$ cat src/rtl/vga_fb_write_ctrl_pkg.sv
// Shared definitions for the frame-buffer write controller: default geometry,
// controller state encoding and a pixel-write record.
package vga_fb_write_ctrl_pkg;

    localparam int HD_DEF      = 1280;
    localparam int VD_DEF      = 1024;
    localparam int COORD_W_DEF = 11;

    typedef enum logic {
        IDLE  = 1'b0,
        CLEAR = 1'b1
    } fb_state_e;

    typedef struct packed {
        logic [COORD_W_DEF-1:0] x;
        logic [COORD_W_DEF-1:0] y;
        logic                   color;
    } pixel_wr_t;

endpackage

$ cat src/rtl/vga_fb_write_ctrl_if.sv
// Bus bundle between the pixel requesters / clear trigger and the frame-buffer
// write controller, plus the registered frame-buffer write port.
interface vga_fb_write_ctrl_if #(
    parameter int COORD_W = 11
);
    import vga_fb_write_ctrl_pkg::*;

    logic                   clear_start_i;
    logic                   clear_color_i;
    logic                   clear_busy_o;
    // Requester i transfers in a cycle where req_valid_i[i] & req_ready_o[i];
    // a requester keeps valid and its payload stable until that cycle.
    logic [1:0]             req_valid_i;
    logic [2*COORD_W-1:0]   req_x_i;
    logic [2*COORD_W-1:0]   req_y_i;
    logic [1:0]             req_color_i;
    logic [1:0]             req_ready_o;
    logic                   oob_o;
    logic [COORD_W-1:0]     addr_x_o;
    logic [COORD_W-1:0]     addr_y_o;
    logic                   color_o;
    logic                   we_o;
    fb_state_e              state_o;

    modport slave (
        input  clear_start_i, clear_color_i, req_valid_i, req_x_i, req_y_i, req_color_i,
        output clear_busy_o, req_ready_o, oob_o, addr_x_o, addr_y_o, color_o, we_o, state_o
    );

    modport master (
        output clear_start_i, clear_color_i, req_valid_i, req_x_i, req_y_i, req_color_i,
        input  clear_busy_o, req_ready_o, oob_o, addr_x_o, addr_y_o, color_o, we_o, state_o
    );

endinterface

$ cat src/rtl/vga_rr_arb2.sv
// Two-way round-robin arbiter: combinational one-hot grant, pointer advances
// past whichever requester was granted.
module vga_rr_arb2 (
    input  logic       clk_i,
    input  logic       arstn_i,
    input  logic [1:0] req_i,
    input  logic       en_i,
    output logic [1:0] gnt_o
);

    // ptr_q names the requester that wins the next tie.
    logic ptr_q;
    logic ptr_d;

    always_comb begin
        gnt_o = 2'b00;
        if (en_i) begin
            case (req_i)
                2'b01:   gnt_o = 2'b01;
                2'b10:   gnt_o = 2'b10;
                2'b11:   gnt_o = ptr_q ? 2'b10 : 2'b01;
                default: gnt_o = 2'b00;
            endcase
        end
        ptr_d = ptr_q;
        if (gnt_o[0]) begin
            ptr_d = 1'b1;
        end else if (gnt_o[1]) begin
            ptr_d = 1'b0;
        end
    end

    always_ff @(posedge clk_i or negedge arstn_i) begin
        if (!arstn_i) begin
            ptr_q <= 1'b0;
        end else begin
            ptr_q <= ptr_d;
        end
    end

endmodule

$ cat src/rtl/vga_fb_write_ctrl.sv
// Owns the single frame-buffer write port: arbitrates two pixel requesters and
// a full-frame clear sweep, range-checks requests and registers the write.
module vga_fb_write_ctrl
    import vga_fb_write_ctrl_pkg::*;
#(
    parameter int HD      = HD_DEF,
    parameter int VD      = VD_DEF,
    parameter int COORD_W = COORD_W_DEF
) (
    input  logic             clk_i,
    input  logic             arstn_i,
    vga_fb_write_ctrl_if.slave bus
);

    // One extra bit so the limit compare works even when HD or VD equals 2**COORD_W.
    localparam logic [COORD_W:0]   HD_LIM = (COORD_W+1)'(HD);
    localparam logic [COORD_W:0]   VD_LIM = (COORD_W+1)'(VD);
    localparam logic [COORD_W-1:0] X_LAST = COORD_W'(HD - 1);
    localparam logic [COORD_W-1:0] Y_LAST = COORD_W'(VD - 1);

    fb_state_e          state_q;
    logic [COORD_W-1:0] cx_q, cy_q, cx_d, cy_d;
    logic [COORD_W-1:0] ax_q, ay_q;
    logic               clr_col_q, busy_q, we_q, oob_q, col_q;

    logic [1:0]         gnt;
    logic               arb_en, sel, sel_c, in_rng, sweep_last;
    logic [COORD_W-1:0] sel_x, sel_y;

    // The clear trigger outranks requesters in the cycle it arrives.
    assign arb_en = arstn_i && (state_q == IDLE) && !bus.clear_start_i;

    vga_rr_arb2 u_arb (
        .clk_i   (clk_i),
        .arstn_i (arstn_i),
        .req_i   (bus.req_valid_i),
        .en_i    (arb_en),
        .gnt_o   (gnt)
    );

    always_comb begin
        sel        = gnt[1];
        sel_x      = sel ? bus.req_x_i[COORD_W +: COORD_W] : bus.req_x_i[0 +: COORD_W];
        sel_y      = sel ? bus.req_y_i[COORD_W +: COORD_W] : bus.req_y_i[0 +: COORD_W];
        sel_c      = bus.req_color_i[sel];
        in_rng     = ({1'b0, sel_x} < HD_LIM) && ({1'b0, sel_y} < VD_LIM);
        sweep_last = (cx_q == X_LAST) && (cy_q == Y_LAST);
        cx_d       = cx_q + COORD_W'(1);
        cy_d       = cy_q;
        if (cx_q == X_LAST) begin
            cx_d = '0;
            cy_d = cy_q + COORD_W'(1);
        end
    end

    always_ff @(posedge clk_i or negedge arstn_i) begin
        if (!arstn_i) begin
            state_q   <= IDLE;
            cx_q      <= '0;
            cy_q      <= '0;
            clr_col_q <= 1'b0;
            busy_q    <= 1'b0;
            we_q      <= 1'b0;
            oob_q     <= 1'b0;
            ax_q      <= '0;
            ay_q      <= '0;
            col_q     <= 1'b0;
        end else begin
            we_q  <= 1'b0;
            oob_q <= 1'b0;
            case (state_q)
                IDLE: begin
                    if (bus.clear_start_i) begin
                        state_q   <= CLEAR;
                        busy_q    <= 1'b1;
                        clr_col_q <= bus.clear_color_i;
                        cx_q      <= '0;
                        cy_q      <= '0;
                    end else if (|gnt) begin
                        if (in_rng) begin
                            we_q  <= 1'b1;
                            ax_q  <= sel_x;
                            ay_q  <= sel_y;
                            col_q <= sel_c;
                        end else begin
                            oob_q <= 1'b1;
                        end
                    end
                end
                CLEAR: begin
                    we_q  <= 1'b1;
                    ax_q  <= cx_q;
                    ay_q  <= cy_q;
                    col_q <= clr_col_q;
                    cx_q  <= cx_d;
                    cy_q  <= cy_d;
                    if (sweep_last) begin
                        state_q <= IDLE;
                        busy_q  <= 1'b0;
                    end
                end
            endcase
        end
    end

    assign bus.req_ready_o  = gnt;
    assign bus.clear_busy_o = busy_q;
    assign bus.oob_o        = oob_q;
    assign bus.we_o         = we_q;
    assign bus.addr_x_o     = ax_q;
    assign bus.addr_y_o     = ay_q;
    assign bus.color_o      = col_q;
    assign bus.state_o      = state_q;

endmodule

$ cat src/flat_wrapper.sv
// flat-port wrapper written by rule: the top's interface ports become plain ports
module vga_fb_write_ctrl_flat import vga_fb_write_ctrl_pkg::*;
#(
    parameter int HD      = HD_DEF,
    parameter int VD      = VD_DEF,
    parameter int COORD_W = COORD_W_DEF
)
  (clk_i, arstn_i, bus_clear_start_i, bus_clear_color_i, bus_req_valid_i, bus_req_x_i, bus_req_y_i, bus_req_color_i, bus_clear_busy_o, bus_req_ready_o, bus_oob_o, bus_addr_x_o, bus_addr_y_o, bus_color_o, bus_we_o, bus_state_o);
  vga_fb_write_ctrl_if #(.COORD_W(COORD_W)) bus_i ();
  input  logic clk_i;
  input  logic arstn_i;
  input wire logic [$bits(bus_i.clear_start_i)-1:0] bus_clear_start_i;
  input wire logic [$bits(bus_i.clear_color_i)-1:0] bus_clear_color_i;
  input wire logic [$bits(bus_i.req_valid_i)-1:0] bus_req_valid_i;
  input wire logic [$bits(bus_i.req_x_i)-1:0] bus_req_x_i;
  input wire logic [$bits(bus_i.req_y_i)-1:0] bus_req_y_i;
  input wire logic [$bits(bus_i.req_color_i)-1:0] bus_req_color_i;
  output wire logic [$bits(bus_i.clear_busy_o)-1:0] bus_clear_busy_o;
  output wire logic [$bits(bus_i.req_ready_o)-1:0] bus_req_ready_o;
  output wire logic [$bits(bus_i.oob_o)-1:0] bus_oob_o;
  output wire logic [$bits(bus_i.addr_x_o)-1:0] bus_addr_x_o;
  output wire logic [$bits(bus_i.addr_y_o)-1:0] bus_addr_y_o;
  output wire logic [$bits(bus_i.color_o)-1:0] bus_color_o;
  output wire logic [$bits(bus_i.we_o)-1:0] bus_we_o;
  output wire logic [$bits(bus_i.state_o)-1:0] bus_state_o;
  assign bus_i.clear_start_i = bus_clear_start_i;
  assign bus_i.clear_color_i = bus_clear_color_i;
  assign bus_i.req_valid_i = bus_req_valid_i;
  assign bus_i.req_x_i = bus_req_x_i;
  assign bus_i.req_y_i = bus_req_y_i;
  assign bus_i.req_color_i = bus_req_color_i;
  assign bus_clear_busy_o = bus_i.clear_busy_o;
  assign bus_req_ready_o = bus_i.req_ready_o;
  assign bus_oob_o = bus_i.oob_o;
  assign bus_addr_x_o = bus_i.addr_x_o;
  assign bus_addr_y_o = bus_i.addr_y_o;
  assign bus_color_o = bus_i.color_o;
  assign bus_we_o = bus_i.we_o;
  assign bus_state_o = bus_i.state_o;
  vga_fb_write_ctrl #(.HD(HD), .VD(VD), .COORD_W(COORD_W)) u_core (.clk_i(clk_i), .arstn_i(arstn_i), .bus(bus_i));
endmodule
$ cat config.mk
export PLATFORM = ihp-sg13g2
export DESIGN_NAME = vga_fb_write_ctrl_flat
export DESIGN_NICKNAME = d
export VERILOG_FILES = /design/src/rtl/vga_fb_write_ctrl_pkg.sv /design/src/rtl/vga_fb_write_ctrl_if.sv /design/src/rtl/vga_rr_arb2.sv /design/src/rtl/vga_fb_write_ctrl.sv /design/src/flat_wrapper.sv
export SDC_FILE = /design/constraint.sdc
export NUM_CORES = 1
export LEC_CHECK = 0
export BUFFER_PORTS_ARGS = -buffer_cell sg13g2_buf_2
export CORE_MARGIN = 24
export CORE_UTILIZATION = 25
export DETAILED_ROUTE_END_ITERATION = 10
export PLACE_DENSITY = 0.51
export REMOVE_ABC_BUFFERS = 1
export SYNTH_ARGS = -nofsm -noshare
export SYNTH_HDL_FRONTEND = slang
export SYNTH_SLANG_ARGS = --single-unit
export TNS_END_PERCENT = 20
$ cat constraint.sdc
create_clock -name clk_i -period 1.2 [get_ports clk_i]
set_clock_uncertainty 0.05 [all_clocks]
set_input_delay 0 -clock clk_i [delete_from_list [all_inputs] [get_ports clk_i]]
set_output_delay 0 -clock clk_i [all_outputs]
set_load 0.02 [all_outputs]
# After elaboration in Yosys (flattened, before gate mapping)
# Cells that the tools add are included.
# W data, S select, Z words.
[word_totals]
reg_bits = 51
elab_cells = 79
[classes]
addsub = 2
n_lt_le_gt_ge = 3
eq_ne = 11
mux = 40
bitwise_logic = 1
reduce_logical = 11
[ops]
columns = ["operator", "n"]
rows = [
  ["$mux W11", 11],
  ["$pmux W11 S2", 4],
  ["$add A11 B1 Y11 const B", 2],
  ["$lt A11 B11 Y1 const B", 2],
  ["$mux W1", 18],
  ["$eq A11 B10 Y1 const B", 1],
  ["$eq A11 B11 Y1 const B", 1],
  ["$ne A2 B2 Y1 const B", 5],
  ["$pmux W1 S2", 4],
  ["$pmux W2 S3", 1],
  ["$reduce_and A2 Y1", 3],
  ["$eq A2 B2 Y1 const B", 2],
  ["$logic_and A1 B1 Y1", 4],
  ["$mux W2", 2],
  ["$reduce_and A3 Y1", 1],
  ["$eq A2 B1 Y1 const B", 1],
  ["$lt A1 B2 Y1 const B", 1],
  ["$ne A2 B1 Y1 const B", 1],
  ["$reduce_bool A2 Y1", 1],
  ["$reduce_or A2 Y1", 1],
  ["$logic_not A1 Y1", 1],
  ["$not A1 Y1", 1],
]

# Longest topological paths before layout
# Gate-level depths: netlist (run 1).
[logic_depth]
word_depth = 11
depth_mapped = 9

# Modules after synthesis
# From an unflattened synthesis (run 1), not the netlist that was laid out.
[hier_totals]
hier_cells = 320
area_unflattened_um2 = 5239.9
[by_module_without_submodules]
columns = ["mod", "n_inst", "cells_per_inst", "area_each_um2", "seq_area_each_um2"]
rows = [
  ["vga_fb_write_ctrl", 1, 311, 5127.4, 2449.4],
  ["vga_rr_arb2", 1, 9, 112.5, 49.0],
]

# Least setup slack after synthesis (run 1)
# Ideal clock, no wire load.
[synth_timing]
kind = "register to register"
from = "register u_core.state_q, in the netlist u_core.bus.state_o"
to = "register u_core.ay_q[3], in the netlist u_core.bus.addr_y_o[3]"
setup_time_ns = 0.122
t_arrival_ns = 1.203
required_ns = 1.028
path_slack_ns = -0.175
stages_incl_launch_ff = 10
n_path_buf = 4
period_less_slack_ns = 1.375
cell_sequence = "dfrbpq_1 > buf_8 > nor2_2 > nand4_1 > buf_2 > mux2_2 > and2_1 > buf_4 > buf_8 > mux2_1"
[synth_via]
elab_chain_len = 9
[synth_rtl]
columns = ["item", "line_no", "rtl"]
rows = [
  ["start, declared", "vga_fb_write_ctrl.sv:21", "fb_state_e state_q;"],
  ["start signal, assigned", "vga_fb_write_ctrl.sv:58", "state_q <= IDLE;"],
  ["start signal, assigned", "vga_fb_write_ctrl.sv:74", "state_q <= CLEAR;"],
  ["start signal, assigned", "vga_fb_write_ctrl.sv:98", "state_q <= IDLE;"],
  ["$not A1 Y1 (no source line)", "-", ""],
  ["$logic_and A1 B1 Y1 (2 in a row)", "vga_fb_write_ctrl.sv:31", "assign arb_en = arstn_i && (state_q == IDLE) && !bus.clear_start_i;"],
  ["$mux W2", "vga_rr_arb2.sv:17", "if (en_i) begin"],
  ["$mux W11, on equally long branches", "vga_fb_write_ctrl.sv:43, vga_fb_write_ctrl.sv:44", ""],
  ["$lt A11 B11 Y1 or $mux W11 (tied branches)", "vga_fb_write_ctrl.sv:46, vga_fb_write_ctrl.sv:80", ""],
  ["$logic_and A1 B1 Y1 or $mux W11 (tied branches)", "vga_fb_write_ctrl.sv:46, vga_fb_write_ctrl.sv:79", ""],
  ["$ne A2 B1 Y1 (no source line) or $mux W11 (tied branches)", "-", ""],
  ["$reduce_and A3 Y1 (no source line) or $pmux W11 S2 (tied branches)", "-", ""],
  ["end signal, assigned", "vga_fb_write_ctrl.sv:83", "ay_q <= sel_y;"],
  ["end signal, assigned", "vga_fb_write_ctrl.sv:93", "ay_q <= cy_q;"],
  ["end, declared", "vga_fb_write_ctrl.sv:23", "logic [COORD_W-1:0] ax_q, ay_q;"],
]
# Parallel ways exist; a longest one is shown, timed or not. The select of a mux whose other input is x is not followed.
# A chain may end at the register's enable or synchronous reset.

# Final worst setup path (run 1)
[layout_timing]
from = "register u_core.u_arb.ptr_q"
to = "register u_core.col_q, in the netlist u_core.bus.color_o"
[layout_via]
elab_chain_len = 9
[layout_rtl]
columns = ["item", "line_no", "rtl"]
rows = [
  ["start, declared", "vga_rr_arb2.sv:12", "logic ptr_q;"],
  ["start signal, assigned", "vga_rr_arb2.sv:37", "ptr_q <= ptr_d;"],
  ["$mux W2 *", "vga_rr_arb2.sv:21", "2'b11: gnt_o = ptr_q ? 2'b10 : 2'b01;"],
  ["$pmux W2 S3 *", "vga_rr_arb2.sv:18", "case (req_i)"],
  ["$mux W2 *", "vga_rr_arb2.sv:17", ""],
  ["parallel branches: the longest is 6 deep, another holds $lt A11 B11 Y1", "-", ""],
  ["end signal, assigned", "vga_fb_write_ctrl.sv:84", "col_q <= sel_c;"],
  ["end signal, assigned", "vga_fb_write_ctrl.sv:94", "col_q <= clr_col_q;"],
  ["end, declared", "vga_fb_write_ctrl.sv:24", "logic clr_col_q, busy_q, we_q, oob_q, col_q;"],
]
# Mark *: on every way between the ends. The select of a mux whose other input is x is not followed.

==> flow_results.org, run 1 <==
** Outcome
- Run status :: finished, violations left
- The final reports fail on negative setup slack.

** Cells and area
- Layout-stage area growth over the synthesis result :: 28.4%
- After the last flow step, the layout net total stands at roughly 470.
- Diode insertion count for antenna repair :: 0
- Fraction of layout instances using a drive strength above 1 :: 28.9%

** Power and ir drop
- Combinational share of power :: about a fifth
- Leakage component of the power :: between 800 and 900 nW
- Clock Power Share :: 20.8%
- Net switching share of the total power :: a little over a fifth
- Cell internal power was estimated by the tool at between 3 and 4 mW.
- The worst-case IR drop observed on VDD is around 4.9 mV.
- The design draws 4.81 mW.
- P_sw :: about 1.0 mW
- Sequential group share of total power :: 58.9%
- Pwr per Cell Area :: 718 mW/mm2

** Detailed routing
- In the routed design, unresolved DRC markers number 0.
- Detailed routing placed a total of about 5.7 mm of wire on Metal3.
- Sum of routed wire segments on Metal2 :: roughly 6.7 mm
- Iteration-0 DRC Markers :: 73
- Total number of vias :: roughly 2500
- Drt via density :: about 5.8
- After detailed routing, the total wire length is 12.4 mm.
- Routed length on Metal4 :: 80 um
- Dividing the detail-routed wire length by the instance count gives around 30 um.
- Number of detailed-route iterations in the first pass :: 4
- Once detail routing completed, the nets flagged for antenna violations numbered 0.

** Clocking
- Counting every sink on the clock net gives about 50.
- TritonCTS clock tree :: built
- The number of clock buffers added by TritonCTS is 9.
- The clock tree synthesis step divided the H-tree into 3 levels.
- Clk Latency, worst-skew pair :: between 0.15 and 0.2 ns
- CTS clk-pin slew, worst paths :: 0.03 ns
- No sink is reached through more buffers than the 2 on the longest clock path.
- CTS placed an instance of sg13g2_buf_8 at the clock tree root.

** Die
- Across the placement rows, the number of tap cells is 0.
- The floorplan has 37 rows.
- Die footprint :: between 0.03 and 0.04 mm2
- Initial core utilization :: between 20% and 30%
- After floorplanning, the core was sized to cover slightly above 0.02 mm2.
- Top-level port count :: 81
- Die X-Extent :: a little under 200 um
- From bottom edge to top edge, the die measures between 150 and 200 um.

** GRT
- The number of antenna violations at the first check in global routing came to 0.
- Global Route Usage Sum :: approximately 4.6%
- The first global-routing pass estimated 18.9 mm of wire.
- Summed over all layers, the global routing overflow is 0.
- Largest net degree at the start of global routing :: 9
- Via count of the first global-routing pass :: between 2000 and 3000

** Worst setup path
- Worst r2r src :: u_core.u_arb.ptr_q$_DFFE_PN0P_
- Critical Path RT :: ~1.2 ns
- STA puts the critical path data arrival time at 1.22 ns.
- Endpoint class of the critical path :: flop
- Cells on worst reg2reg path :: 6
- Max stage delay cell, worst path :: sg13g2_mux2_2
- The signal on the critical path passes through nand2b_1 -> nand4_1 -> mux2_2 -> and2_2 -> buf_8 -> mux2_1.
- WS Path Type :: reg2reg
- Highest net fanout along the worst path :: 8
- Stage delay of the slowest cell on the critical path :: between 0.15 and 0.2 ns
- The setup check on the worst reg-to-reg path leaves a slack of -0.007 ns.
- The endpoint identified for the worst register-to-register timing path is u_core.bus.color_o$_DFFE_PN0P_.
- Nature of the critical path startpoint :: flop

** Synthesis
- In the synthesized netlist the dominant register cell turns out to be sg13g2_dfrbpq_1.
- Yosys instantiated no cell more often than sg13g2_mux2_1.
- In this run, synthesis produced a sequential element count of between 50 and 60.
- Proportion of synthesized chip area in sequential cells :: 48.0%
- Synth cell types :: 30
- Ranked by total cell area, the synthesized netlist is headed by sg13g2_dfrbpq_1 48%, sg13g2_mux2_1 20%, sg13g2_o21ai_1 4.5%, sg13g2_nand3_1 3.5%, sg13g2_nand2_1 2.1%.
- The synthesized design spends more area on one cell type than any other, namely sg13g2_dfrbpq_1.
- Cells after Synth :: 281
- Number of synthesis warnings :: 1
- Synth top area share :: a little under half
- Commonest cells in the netlist :: 58 x sg13g2_mux2_1, 51 x sg13g2_dfrbpq_1, 26 x sg13g2_o21ai_1, 20 x sg13g2_nand3_1, 15 x sg13g2_nand2_1
- Each instance of the synthesized netlist takes up on average between 15 and 20 um2.
- In this run the cell area of the synthesized design comes to around 0.0052 mm2.

** Run
- The tool flagged a number of max-cap violations equal to 0.

** Placement
- Dpl hpwl :: between 10 and 15 mm
- Worst slack after detailed placement :: -0.153 ns
- Routability cong. :: about 0.55
- Buffers placed on the I/O ports in this run total 80.

** Worst hold path
- Worst hold start :: bus_req_x_i[6]
- Counting instances, the worst hold path has a depth of 3.
- Tightest Hold Check Type :: in2reg
- Worst-case hold path end point :: u_core.bus.addr_x_o[6]$_DFFE_PN0P_

** STA
- Worst relative slew slack :: approximately nine tenths
- Number of max-slew violations in the final report :: 0
- In the post-route analysis, the smallest setup slack over all paths is -0.00719 ns.
- Worst-case hold slack :: about 0.047 ns
- At the pin with the least slew margin, the transition time is ~0.23 ns.
- Final clock period utilization by the worst path :: 101%
- Setup repair after global routing could not meet its margin everywhere.
- Derived from the worst setup path, the maximum achievable clock frequency is a little over 800 MHz.
- Final number of setup-violating endpoints :: 5
- For the finished layout, the period the worst path requires is around 1.2 ns.
- Total count of hold-check failures in the final report :: 0
- Pins over their fanout limit :: 0
==> worst max path at each step <==
| stage | startpoint | to | slack, ns | cells after the start |
|---|---|---|---|---|
| global route | u_core.cx_q[1]$_DFFE_PN0P_ | u_core.cy_q[5]$_DFFE_PN0P_ | -0.10 | 7 |
| CTS | u_core.cx_q[0]$_DFFE_PN0P_ | u_core.cy_q[6]$_DFFE_PN0P_ | -0.04 | 7 |
| detailed placement | u_core.bus.state_o$_DFF_PN0_ | u_core.bus.color_o$_DFFE_PN0P_ | -0.15 | 6 |
| global placement | u_core.bus.state_o$_DFF_PN0_ | u_core.bus.addr_x_o[5]$_DFFE_PN0P_ | -0.09 | 5 |
| finish | u_core.u_arb.ptr_q$_DFFE_PN0P_ | u_core.bus.color_o$_DFFE_PN0P_ | -0.007 | 6 |
| floorplan | u_core.bus.state_o$_DFF_PN0_ | u_core.bus.addr_y_o[3]$_DFFE_PN0P_ | -1.57 | 5 |
==> layout make-up <==
cell class,count,area [um2]
fill,1335,13500
multi-input combinational,202,2520
sequential,51,2500
timing repair buffer,146,1360
clock buffer,9,212
inverter,12,67.1
clock inverter,5,27.2
==> cells by family after synthesis <==
family	count (synthesis)	synth area share, %
simple gates	87	15.5
mux	59	20.6
flops	51	48.0
compound gates	47	8.74
buf+inv	28	4.67
xor+xnor	9	2.51
==> per-stage QoR <==
step,TNS [ns],util [%],std cells,area [um2]
after floorplan,-49.22,-,265,5030
after global placement,-1.31,31.2,406,6290
after detailed placement,-2.34,31.2,406,6290
after CTS,-0.242,32.9,424,6620
after global routing,-2.38,33.2,425,6690
final,-0.0141,33.2,425,6690
==> routing by layer <==
layer | vias to the layer above | part of all wire [%] | GRT usage, %
Metal2 | 1109 | 54 | 11.1
Metal1 | 1324 | - | -
Metal3 | 22 | 46 | 7.68
Metal5 | - | 0 | 0
Metal4 | 0 | 0.64 | 0
==> registers in the layout, indices dropped and copies added, names as in the netlist <==
register / cells
u_core.bus.addr_x_o: 11
u_core.bus.addr_y_o: 11
u_core.bus.clear_busy_o: 1
u_core.bus.color_o: 1
u_core.bus.oob_o: 1
u_core.bus.state_o: 1
u_core.bus.we_o: 1
u_core.clr_col_q: 1
u_core.cx_q: 11
u_core.cy_q: 11
u_core.u_arb.ptr_q: 1
==> placed cells by master (no fill, tap or decap), drive strengths merged <==
| master | count |
|---|---|
| buf | 153 |
| mux2 | 59 |
| dfrbpq | 51 |
| o21ai | 26 |
| nand3 | 20 |
| inv | 17 |
| nand2 | 15 |
| nor2 | 13 |
| a21oi | 11 |
| nor3 | 6 |
| nand2b | 5 |
| nand4 | 5 |
| nor2b | 5 |
| or3 | 5 |
| xor2 | 5 |
| a22oi | 5 |
| and2 | 5 |
| xnor2 | 4 |
| a21o | 4 |
| and4 | 3 |
| nand3b | 3 |
| dlygate4sd3 | 2 |
| nor4 | 2 |
| a221oi | 1 |
==> worst max-delay path: cells and delay by family, from the launching register on <==
family | cells | cell delay (ns)
buffers and inverters | 1 | 0.10
and+or+nand+nor | 3 | 0.40
DFF | 1 | 0.18
muxes | 2 | 0.35
==> power by group through the flow <==
stage,combinational (mW),clock (mW),sequential (mW)
2_1_floorplan,0.390,0,2.99
3_3_place_gp,0.943,0,2.84
3_5_place_dp,0.960,0,2.85
4_1_cts,0.982,1.04,2.83
5_1_grt,1.09,1.10,2.86
6_report,0.976,1.00,2.83
==> timing repair <==
item / CTS / global route
resized for setup: 13 / 11
setup buffers: 2 / 2
pin swaps: 4 / 5
hold endpoints to repair: 2 / 0
hold buffers: 2 / 0
endpoints found under the setup margin: 27 / 40
No activity file was read; power rests on OpenSTA's default activity.
==> run 2: changes to the inputs <==
Settings changed: BUFFER_PORTS_ARGS -buffer_cell sg13g2_buf_2 to unset, DONT_BUFFER_PORTS set to 1, PLACE_DENSITY 0.51 to 0.46.
==> run 2 against run 1 <==
  * The flow finishes with violations (max-fanout violations, negative setup slack)
  * Die area is the same
  * Count of clock-buffer cells in the layout is the same
  * Critical endpoint is now u_core.bus.addr_y_o[8]$_DFFE_PN0P_
  * Register-to-register slack is essentially flat
  * Utilization shrank 0.22 points
  * Critical path depth is the same
  * Setup slack lost 0.015 ns
  * Non-clock buffer count shrank 42
  * Total power shrank 1.5%
  * Clock power is essentially flat
==> flow_results.org, run 2 (synthesis results as in run 1) <==
** GRT
- Largest net degree at the start of global routing :: 56
- Total gr overflow :: 0
- Initial antenna violation count :: 0
- In the global route stage, overall resource usage came out at roughly 4.7%.
- The number of global-route vias before repair was between 2000 and 3000.
- The first global-routing pass estimated 18.8 mm of wire.

** Cells and area
- In the final design database the tool counted 432 nets.
- Registers take 0.00250 mm2.
- The area growth from synthesis to layout is 27.6%.
- Area used by multi-input combinational logic :: 0.00253 mm2
- Most used cells in the layout excluding fill and tap cells :: 58 x sg13g2_mux2_1, 50 x sg13g2_dfrbpq_1, 44 x sg13g2_dlygate4sd3_1
- Leaving out fill and tap cells, the most frequent cell in the layout is sg13g2_mux2_1.
- 0 antenna diodes ended up in the layout.
- Counting the fill cells in the layout gives 1294.
- Cells with a size suffix above 1 make up ~11% of the layout.
- Cell Count, Final, Fillers Out :: between 300 and 400

** Placement
- Port bufs :: 0
- The number of placed instances, taps included, is 320.
- Routability-driven placement finished with a final weighted congestion of between 0.5 and 0.6.
- Summed over all nets, the half-perimeter wirelength after detailed placement is ~9.3 mm.
- Worst slack after detailed placement :: -0.169 ns

** STA
- Max Clock Freq :: between 800 and 900 MHz
- Slew of the pin with the lowest slew margin :: ~0.23 ns
- The final critical path takes up 102% of the cycle.
- Final number of setup-violating endpoints :: 20
- Setup repair after global routing could not meet its margin everywhere.
- Number of max-slew violations in the final report :: 0
- After layout, the worst setup slack is -0.0218 ns.
- The number of failing hold endpoints at the final stage was 0.
- Worst relative slew slack :: 90.8%
- The number of max-fanout violations in the final report was 1.
- Min Clock Period, post-route :: around 1.2 ns

** Detailed routing
- The detail route stage leaves a number of antenna-violating nets equal to 0.
- For this run, design rule violations remaining after detail routing come to 0.
- The highest metal layer carrying signal wires in the routed design is Metal4.
- Sum of routed wire segments on Metal2 :: roughly 6.8 mm
- Drt via density :: between 6 and 7
- For this block, the initial DRC count from the detailed router was just over 80.
- Amount of wire on Metal3 after detailed routing :: between 5 and 6 mm
- The pre-antenna-repair detailed-routing pass consisted of 4 iterations.
- The routed design has around 13 mm of wire.
- Dividing the detail-routed wire length by the instance count gives 32.9 um.
- Wire segments on Metal4 add up to between 150 and 200 um in the final route.
- The detailed router placed 2324 vias in this run.

** Die
- Top-level port count :: just over 80
- Count of inserted tapcells :: 0
- In this run the vertical extent of the chip is a little under 200 um.
- In this run the core area contains 37 standard-cell rows.
- Die X-Extent :: just under 200 um
- After floorplanning, the core was sized to cover around 0.020 mm2.
- Die footprint :: roughly 0.037 mm2
- Initial core utilization :: 25.9%

** Worst setup path
- Critical Path RT :: between 1 and 1.5 ns
- Highest net fanout along the worst path :: 7
- The worst setup path is launched from a flop.
- Signal arrival time at the worst endpoint :: ~1.2 ns
- By startpoint and endpoint, the worst setup path is classified as reg2reg.
- STA classifies the critical path endpoint as a flop.

** Worst hold path
- The path class of the tightest hold or removal check is in2reg.

** Run
- The tool flagged a number of max-cap violations equal to 0.

** Clocking
- After clock tree synthesis, the clock-pin slew on the worst setup and hold paths is around 0.030 ns.
- No sink is reached through more buffers than the 2 on the longest clock path.
- TritonCTS built the clock tree.
- Number of clock sinks :: slightly above 50
- Root buffer cell :: sg13g2_buf_8
- H-Tree Depth :: 3
- Number of buffers created by CTS :: 9
- Clk Latency, worst-skew pair :: around 0.18 ns

** Power and ir drop
- In this run the power spent charging and discharging nets is a little over 1 mW.
- Sequential cells account for just over 60% of the total power.
- Of the total power, the share spent switching nets is between 20% and 30%.
- VDD sags by at most 4.26 mV.
- Combinational share of power :: between 10% and 20%
- Int Power :: 3.72 mW
- In this run the static leakage power is 888 nW.
- Dividing total power by cell area gives a power density of between 700 and 800 mW/mm2.
- In this run, the clock network consumes a little over a fifth of the power.

** Outcome
- The run finished, with violations left.
- Violations in the final reports :: max-fanout violations, negative setup slack
==> run 2: cell types whose count changed in the layout (fill, tap and decap cells not counted), moves of 2 or more <==
cell                  delta
sg13g2_buf_1             -6
sg13g2_buf_8             -2
sg13g2_buf_2            -79
sg13g2_dlygate4sd3_1    +42
==> run 2: final timing paths <==
| check | slack, ns | end | cells after the start | startpoint |
|---|---|---|---|---|
| max | -0.02 | u_core.bus.addr_y_o[8]$_DFFE_PN0P_ | 6 | u_core.u_arb.ptr_q$_DFFE_PN0P_ |
| min | 0.004 | u_core.bus.addr_x_o[8]$_DFFE_PN0P_ | 3 | arstn_i |
| max reg2reg | -0.02 | u_core.bus.addr_y_o[8]$_DFFE_PN0P_ | 6 | u_core.u_arb.ptr_q$_DFFE_PN0P_ |
| min reg2reg | 0.27 | u_core.bus.addr_y_o[10]$_DFFE_PN0P_ | 2 | u_core.cy_q[10]$_DFFE_PN0P_ |
| max in group asynchronous | 0.58 | u_core.cy_q[5]$_DFFE_PN0P_ | 2 | arstn_i |
| min in group asynchronous | 0.49 | u_core.bus.we_o$_DFF_PN0_ | 2 | arstn_i |
==> run 2: what timing repair did <==
action	CTS	global route
hold buffers	43	3
pin swaps	4	11
endpoints found under the hold margin	76	52
resized for setup	12	13
setup buffers	1	2
endpoints found under the setup margin	32	41
cloned	0	0
==> run 2: power groups by stage <==
stage / clock network (mW) / registers (mW) / logic [mW]
6_report: 1.01 / 2.95 / 0.767
5_1_grt: 1.11 / 3.00 / 0.860
4_1_cts: 1.04 / 2.97 / 0.730
3_5_place_dp: 0 / 2.99 / 0.631
3_3_place_gp: 0 / 2.99 / 0.617
2_1_floorplan: 0 / 2.99 / 0.390
==> run 2: metrics by stage <==
stage	total power [mW]	utilization (%)	cell area, um2	hold slack [ns]	setup TNS [ns]
after global placement	3.60	27.3	5500	0.0822	-1.60
after global routing	4.96	33.0	6640	0.00994	-3.19
final	4.73	33.0	6640	0.00442	-0.326
after floorplan	3.38	-	5030	0.0470	-49.22
after CTS	4.74	32.3	6510	-0.108	-0.369
after detailed placement	3.62	27.3	5500	0.0809	-3.02
==> run 2: layer usage <==
layer   up-vias  track usage, %
Metal5        -               0
Metal4        0               0
Metal3       24            7.72
Metal2     1058            11.4
Metal1     1242               -
==> run 2: area by class of cell <==
cell class | count | area share (%)
flip-flops and latches | 51 | 37.6
multi-input cells | 202 | 38.1
clock inverters | 5 | 0.410
inverters | 12 | 1.01
repair buffers | 104 | 19.7
clock buffers | 9 | 3.19
==> run 2: critical path: stages (launching register included) <==
cell	delay, ns
sg13g2_dfrbpq_1	0.18
sg13g2_nand2b_1	0.08
sg13g2_nand4_1	0.18
sg13g2_mux2_2	0.20
sg13g2_and2_2	0.15
sg13g2_buf_8	0.11
sg13g2_mux2_1	0.16
